<file path="config.mk">
export PLATFORM = asap7
export DESIGN_NAME = phibin_pt_histogram
export DESIGN_NICKNAME = d
export VERILOG_FILES = /design/src/rtl/phibin_pt_histogram.sv
export SDC_FILE = /design/constraint.sdc
export NUM_CORES = 2
export LEC_CHECK = 0
export BUFFER_PORTS_ARGS = -buffer_cell BUFx4_ASAP7_75t_R
export CORE_MARGIN = 2
export CORE_UTILIZATION = 25
export CORNER = BC
export DETAILED_ROUTE_END_ITERATION = 10
export PLACE_DENSITY = 0.41
export SLEW_MARGIN = 20
export SYNTH_ARGS = -nofsm -noshare
export SYNTH_HDL_FRONTEND = slang
export SYNTH_SLANG_ARGS = --single-unit
</file>
<file path="constraint.sdc">
# times in ps, capacitances in fF
create_clock -name clk -period 380 [get_ports clk]
set_input_delay 19 -clock clk [delete_from_list [all_inputs] [get_ports clk]]
set_output_delay 19 -clock clk [all_outputs]
set_load 5 [all_outputs]
</file>
<file path="src/rtl/phibin_pt_histogram.sv">
// Per-event phi-bin pT histogram.
// Accumulates saturating track pT sums per phi bin. On the event's last track it
// streams every bin sum out in bin order, clearing each bin as it is emitted.
module phibin_pt_histogram #(
   parameter int unsigned NBINS = 27,
   parameter int unsigned PT_W  = 16,
   parameter int unsigned SUM_W = 20,
   parameter int unsigned ERR_W = 8
) (
   input  logic             clk,
   input  logic             reset,
   input  logic             in_valid,
   output logic             in_ready,
   input  logic [4:0]       in_phi_bin,
   input  logic [PT_W-1:0]  in_pt,
   input  logic             in_last,
   output logic             out_valid,
   input  logic             out_ready,
   output logic [4:0]       out_bin,
   output logic [SUM_W-1:0] out_sum,
   output logic             out_last,
   output logic [ERR_W-1:0] err_drop
);

   localparam int unsigned BIN_W = 5;
   localparam int unsigned ACC_W = SUM_W + 1;
   localparam int unsigned CMP_W = BIN_W + 1;
   localparam logic [BIN_W-1:0] LAST_BIN = BIN_W'(NBINS - 1);

   typedef enum logic {
      ST_ACCUM = 1'b0,
      ST_DRAIN = 1'b1
   } state_e;

   state_e           state_q, state_d;
   logic [BIN_W-1:0] rd_ptr_q, rd_ptr_d;
   logic [SUM_W-1:0] sum_q [NBINS];
   logic [SUM_W-1:0] sum_d [NBINS];
   logic [ERR_W-1:0] err_q, err_d;

   logic bin_ok_c;
   logic accept_c;
   logic emit_c;
   logic at_last_bin_c;

   // Add a zero-extended pT to a bin sum; the carry-out clamps to all ones.
   function automatic logic [SUM_W-1:0] sat_add(input logic [SUM_W-1:0] a,
                                                 input logic [PT_W-1:0]  b);
      logic [ACC_W-1:0] t;
      t = ACC_W'(a) + ACC_W'(b);
      return t[SUM_W] ? {SUM_W{1'b1}} : t[SUM_W-1:0];
   endfunction

   // Handshake qualifiers; the bin check is one bit wider so NBINS=32 still works.
   always_comb begin
      bin_ok_c      = ({1'b0, in_phi_bin} < CMP_W'(NBINS));
      accept_c      = in_valid && in_ready;
      emit_c        = out_valid && out_ready;
      at_last_bin_c = (rd_ptr_q == LAST_BIN);
   end

   // Next-state, bin update and output decode.
   always_comb begin
      state_d   = state_q;
      rd_ptr_d  = rd_ptr_q;
      sum_d     = sum_q;
      err_d     = err_q;
      in_ready  = 1'b0;
      out_valid = 1'b0;
      out_bin   = '0;
      out_sum   = '0;
      out_last  = 1'b0;

      unique case (state_q)
         ST_ACCUM: begin
            in_ready = 1'b1;
            if (accept_c) begin
               if (bin_ok_c) begin
                  for (int i = 0; i < int'(NBINS); i++) begin
                     if (BIN_W'(i) == in_phi_bin) begin
                        sum_d[i] = sat_add(sum_q[i], in_pt);
                     end
                  end
               end else if (err_q != {ERR_W{1'b1}}) begin
                  err_d = err_q + ERR_W'(1);
               end
               if (in_last) begin
                  state_d  = ST_DRAIN;
                  rd_ptr_d = '0;
               end
            end
         end

         ST_DRAIN: begin
            out_valid = 1'b1;
            out_bin   = rd_ptr_q;
            out_sum   = sum_q[rd_ptr_q];
            out_last  = at_last_bin_c;
            if (emit_c) begin
               sum_d[rd_ptr_q] = '0;
               if (at_last_bin_c) begin
                  rd_ptr_d = '0;
                  state_d  = ST_ACCUM;
               end else begin
                  rd_ptr_d = rd_ptr_q + BIN_W'(1);
               end
            end
         end

         default: begin
            state_d = ST_ACCUM;
         end
      endcase
   end

   // State, read pointer and drop counter registers.
   always_ff @(posedge clk) begin
      if (!reset) begin
         state_q  <= ST_ACCUM;
         rd_ptr_q <= '0;
         err_q    <= '0;
      end else begin
         state_q  <= state_d;
         rd_ptr_q <= rd_ptr_d;
         err_q    <= err_d;
      end
   end

   // Bin accumulator registers.
   always_ff @(posedge clk) begin
      if (!reset) begin
         for (int i = 0; i < int'(NBINS); i++) begin
            sum_q[i] <= '0;
         end
      end else begin
         sum_q <= sum_d;
      end
   end

   assign err_drop = err_q;

endmodule

</file>
Yosys cells after proc, flatten, opt, wreduce, memory -nomap -nowiden. Cells that the tools add are included.

Bits in registers: 554. Input bits: 26. Output and inout bits: 36. Logic and storage cells: 237.

Add/sub/neg operators: 29. Magnitude comparators: 3. Eq/ne operators: 59. Muxes and demuxes: 78. Bitwise logic cells: 5. Reduce and logical (&&, ||, !) cells: 33.

Operator list (number): 540-bit 2-to-1 mux (3); 20-bit 2-to-1 mux (58); 540-bit one-hot mux with 2 select lines (1); 20-bit by 16-bit adder with 21-bit output (27); 540-bit AND (1); 540-bit inverter (1); 4-bit AND reduction (28); 20-bit binary-select mux with 5-bit select (1); 20-bit demux with 5-bit select (1); 2-bit != test (second input constant) (30); 5-bit equality test (first input constant) (11); 4-bit by 5-bit equality test with 1-bit output (first input constant) (8); 5-bit 2-to-1 mux (5); 3-bit by 5-bit equality test with 1-bit output (first input constant) (4); 2-bit by 5-bit equality test with 1-bit output (first input constant) (2); 5-bit one-hot mux with 2 select lines (1); 8-bit by 1-bit adder with 8-bit output (second input constant) (1); 8-bit != test (second input constant) (1); 1-bit 2-to-1 mux (7); 6-bit >= comparator (second input constant) (1); 6-bit by 1-bit < comparator with 1-bit output (second input constant) (1); 5-bit inverter with 6-bit output (1); 5-bit by 1-bit adder with 5-bit output (second input constant) (1); 1-bit by 5-bit equality test with 1-bit output (first input constant) (1); 8 further kinds (11).

Depth between registers and ports, before layout.
Word-level depth: 9. Gate-level depth with buffers: 18. Mapped depth without buffers: 14.

Least setup slack after synthesis. OpenSTA, ideal clock, no wires.

Kind: input -> register. From: input port in_pt[0]. To: register sum_q[189] (netlist name). Arrival time: 385.0 ps. Setup slack: -11.3 ps. Cell stages on the path: 18. Buffers on the path: 6. Path through: BUFx2 > BUFx2 > BUFx2 > BUFx2 > NAND2x1 > FAx1 > AND2x2 > AO221x1 > AO31x2 > AO31x2 > AO32x1 > AO21x1 > BUFx3 > AND2x2 > BUFx2 > AO21x1 > AO32x1 > AND2x2.

Cells in the longest elaborated chain, start to end: 6.

RTL lines: start: declaration (RTL line 15) `input logic [PT_W-1:0] in_pt,`; 20-bit by 16-bit adder with 21-bit output (RTL line 50) `t = ACC_W'(a) + ACC_W'(b);`; 20-bit 2-to-1 mux (RTL line 51) `return t[SUM_W] ? {SUM_W{1'b1}} : t[SUM_W-1:0];`; 20-bit 2-to-1 mux (RTL line 80) `if (BIN_W'(i) == in_phi_bin) begin`; 540-bit 2-to-1 mux (RTL line 78) `if (bin_ok_c) begin`; 540-bit 2-to-1 mux (RTL line 77) `if (accept_c) begin`; 540-bit one-hot mux with 2 select lines (RTL line 74) `unique case (state_q)`; end signal: assignment (RTL line 136) `sum_q <= sum_d;`; end: declaration (RTL line 37) `logic [SUM_W-1:0] sum_q [NBINS];`.

No other way between the ends. The select of a mux whose other input is x is not followed. A chain may end at the register's enable or synchronous reset.

Worst setup path after layout.
From: register rd_ptr_q[1]. To: output port out_sum[13].

Cells in the longest elaborated chain, start to end: 5.

RTL lines: start: declaration (RTL line 36) `logic [BIN_W-1:0] rd_ptr_q, rd_ptr_d;`; start signal: assignment (RTL line 124) `rd_ptr_q <= rd_ptr_d;`; 5-bit inverter with 6-bit output (implied by the code) (RTL line 97) `out_sum = sum_q[rd_ptr_q];`; 20-bit binary-select mux with 5-bit select (RTL line 97); 20-bit 2-to-1 mux (implied by the code) (2 in a row) (RTL line 97); 20-bit 2-to-1 mux (RTL line 74); end: declaration (RTL line 20) `output logic [SUM_W-1:0] out_sum,`.

No other way between the ends. The select of a mux whose other input is x is not followed.

==> qor.txt <==
status = finished, violations left
failing checks = setup timing
Worst setup EP type = output port
GR Layer Usage M4 = 2.61%
Hold WC Path Type = input port to flip-flop
DP Wirelength = 25700 um
GR Util M3 = 19.7%
vias in the first global route = 64649
post-route ant nets = 0
Setup violations, final = 16
Final WS setup = -19.0 ps
CP max FO = 32
CP max-delay cell = DFFHQNx3
Initial Utilization = 25.2%
Distinct cells, synth = 49
total clock sinks = 554
Clock Path Buffers = 3
Synth Flop Type = DFFHQNx1
logic gate share of total power = 28.8%
switching part of the total = 30.8%
post-synthesis sequential area ratio = 18.1%
Syn. warnings = 1
Crit path largest cell delay = 60 ps
Nets = 7768
Top Usage Layer GRT = M2
cells along the critical path = BUFx12f > BUFx10 > AO21x1 > AO221x1 > OA211x2 > OA21x2 > AO21x2 > AO32x1 > BUFx6f
area delta synth->final = 5.89%
# diodes = 0
first-pass GRT wire length = 47100 um
DR vias/cell = 9.28
synthesized instance count = 7773
Hold Path Depth = 6
Clock Latency Late Sink = 82 ps
crit path launch type = flip-flop
crit path buf inv count = 3
Reg power frac = 34.3%
Fin. Hold Viols = 0
Core ar. = 0.00355 mm2
number of max-cap violations = 0
R2R setup slack = 21 ps
mean post-synth cell area = 0.115 um2
DRT iter0 DRCs = 1678
crit share post-route = 105%
largest net degree at the start of global routing = 87
Crit path max-delay family = compound AO/OA/AOI/OAI gates
gr ovfl total = 0
RR Endpoint = sum_q[226]
DP Worst Slack = -5.82 ps
final instance area = 946 um2
root buffer cell = BUFx16f
IO buf count = 61
Rows = 220
Die Width = 63.8 um
DR pass1 iterations = 4
Ports = 62
Die Y = 63.8 um
f_max = 2510 MHz
P per Cell Area = 7370 mW/mm2
synthesized flop and latch total = 554
Final Skew = 10.6 ps
final WL = 35300 um
Routed wire per std cell = 4.20 um
Leak = 743 nW
switching pwr = 2.15 mW
Mapped Area = 893 um2
Final Critical Period = 399 ps
RSZ-0062 raised after global routing = true
Worst R2R Start = sum_q[220]
DIE AREA = 0.00407 mm2
Internal Power = 4.82 mW
vias = 78008
DR DRC count = 0
Crit Path Class = flip-flop to output port
CP arrival = 380 ps
M2 Use GR = 23.8%
routability cong. = 0.611
Worst Reg2Reg Path Length in Cells = 13
H-tree depth = 2
fin. max-slew vios = 0
worst hold endpoint = sum_q[212]
syn nets = 7826
layout cell share with drive strength beyond 1 = 44.3%
min-delay src = in_pt[12]
Cell Area, Placed = 910 um2
Async S/R FF share, synth = 0%
Crit path required time = 361 ps
All-Layer GR Usage = 9.83%
Slew HR = 22.2%
Slew @ Worst Pin = 249 ps
clock slew at reported path FFs = 17 ps
CTS buffer count = 39
CTS tree = built
maximum vdd drop = 0.00694 V
part of the power in the clock network = 36.9%
## cells in the final DEF, fill, tap and decap left out, drive strengths merged, types with 226 or more instances in the layout
| cell type | n |
|---|---|
| OA21 | 644 |
| AND3 | 226 |
| AND2 | 621 |
| OA211 | 408 |
| XNOR2 | 538 |
| BUF | 544 |
| AO21 | 724 |
| DFFHQN | 554 |
| NOR2 | 282 |
| INV | 641 |
| MAJ | 251 |
| NAND2 | 699 |
| OR3 | 229 |
## layout make-up
type,instances,area [um2]
well taps,662,19.3
inverters,637,28.2
fillers,15961,2600
multi-input cells,6005,661
clock inverters,4,0.408
clock buffers,66,20.4
flip-flops and latches,554,162
repair buffers,478,55.3
## worst min-delay path, stage by stage
cell and delay [ps]:
BUFx2 11, BUFx4 28, AND3x1 20, OAI21x1 10
NAND3x1 6, AO32x1 14
## logic make-up (layout without fill, tap and decap cells)
| group | Yosys count | in the layout | synth area share, % |
|---|---|---|---|
| XOR/XNOR | 668 | 668 | 12.0 |
| AND/OR/NAND/NOR | 2376 | 2376 | 23.9 |
| adder cells (fa/ha/maj) | 278 | 278 | 4.30 |
| AO/OA/AOI/OAI | 2683 | 2683 | 33.6 |
| buffers and inverters | 1214 | 1185 | 8.14 |
| flip-flops | 554 | 554 | 18.1 |
## timing repair
item / 4_1_cts / 5_1_grt
endpoints found under the setup margin: 20 / 20
hold buffers: 18 / 0
resized for setup: 151 / 51
setup buffers: 31 / 16
hold endpoints to repair: 48 / 0
gates cloned: 16 / 5
pin swaps: 38 / 30
## metrics by stage
step                      utilization, %  instances  hold slack [ps]  setup TNS [ps]  power [mW]
after floorplan                        -       7773             37.4               0        4.10
after global placement              25.6       8254             38.6           -38.6        4.43
after detailed placement            25.6       8254             39.1           -9.40        4.43
after CTS                           26.6       8389            0.475            -528        6.98
after global routing                26.7       8406             12.5            -425        7.13
final                               26.7       8406             17.8            -159        6.97
## synth_stat cells (all sizes together), types with 17 or more instances
| library cell | count | area (um2) |
|---|---|---|
| AND2 | 621 | 54.3 |
| AND3 | 226 | 19.8 |
| AND4 | 70 | 7.16 |
| AO21 | 724 | 63.4 |
| AO22 | 131 | 17.2 |
| AO221 | 98 | 14.3 |
| AO31 | 21 | 4.90 |
| AO32 | 161 | 18.8 |
| AOI21 | 127 | 14.8 |
| AOI211 | 24 | 4.20 |
| AOI22 | 27 | 3.94 |
| AOI221 | 17 | 3.47 |
| BUF | 577 | 44.6 |
| DFFHQN | 554 | 162 |
| FA | 27 | 5.51 |
| INV | 637 | 28.1 |
| MAJ | 251 | 32.9 |
| NAND2 | 699 | 61.2 |
| NAND3 | 28 | 4.49 |
| NOR2 | 282 | 24.8 |
| OA21 | 644 | 65.7 |
| OA211 | 408 | 47.6 |
| OA22 | 37 | 5.39 |
| OA31 | 25 | 5.47 |
| OAI21 | 182 | 21.2 |
| OAI22 | 29 | 4.23 |
| OR2 | 121 | 10.6 |
| OR3 | 229 | 20.0 |
| OR4 | 67 | 6.84 |
| XNOR2 | 538 | 86.3 |
| XOR2 | 130 | 20.8 |
## worst max path at each step
| stage | cells after the start | startpoint | to |
|---|---|---|---|
| 6_report | 9 | rd_ptr_q[1] | out_sum[13] |
| 5_1_grt | 10 | rd_ptr_q[1] | out_sum[7] |
| 4_1_cts | 10 | rd_ptr_q[1] | out_sum[7] |
| 3_5_place_dp | 16 | in_pt[0] | sum_q[300] |
| 3_3_place_gp | 16 | in_pt[0] | sum_q[300] |
| 2_1_floorplan | 18 | in_pt[0] | sum_q[189] |
## flip-flops by register name, summed over array words and instances (netlist names)
signal    cells
err_drop      8
rd_ptr_q      5
state_q       1
sum_q       540
## metal layers
metal / routed length (um) / vias to the layer above / share of wire (%)
M1: - / 27047 / -
M2: 14600 / 45679 / 41
M3: 16600 / 4887 / 47
M4: 3240 / 371 / 9.2
M5: 825 / 16 / 2.3
M6: 11 / 8 / 0.031
M7: 25 / - / 0.071
## power groups by stage
stage | clock network [mW] | logic (mW) | registers, mW
5_1_grt | 2.67 | 2.07 | 2.39
6_report | 2.57 | 2.01 | 2.39
3_5_place_dp | 0 | 1.97 | 2.46
4_1_cts | 2.60 | 1.99 | 2.39
2_1_floorplan | 0 | 1.65 | 2.44
3_3_place_gp | 0 | 1.97 | 2.46
Power figures use the tool's default switching activity.
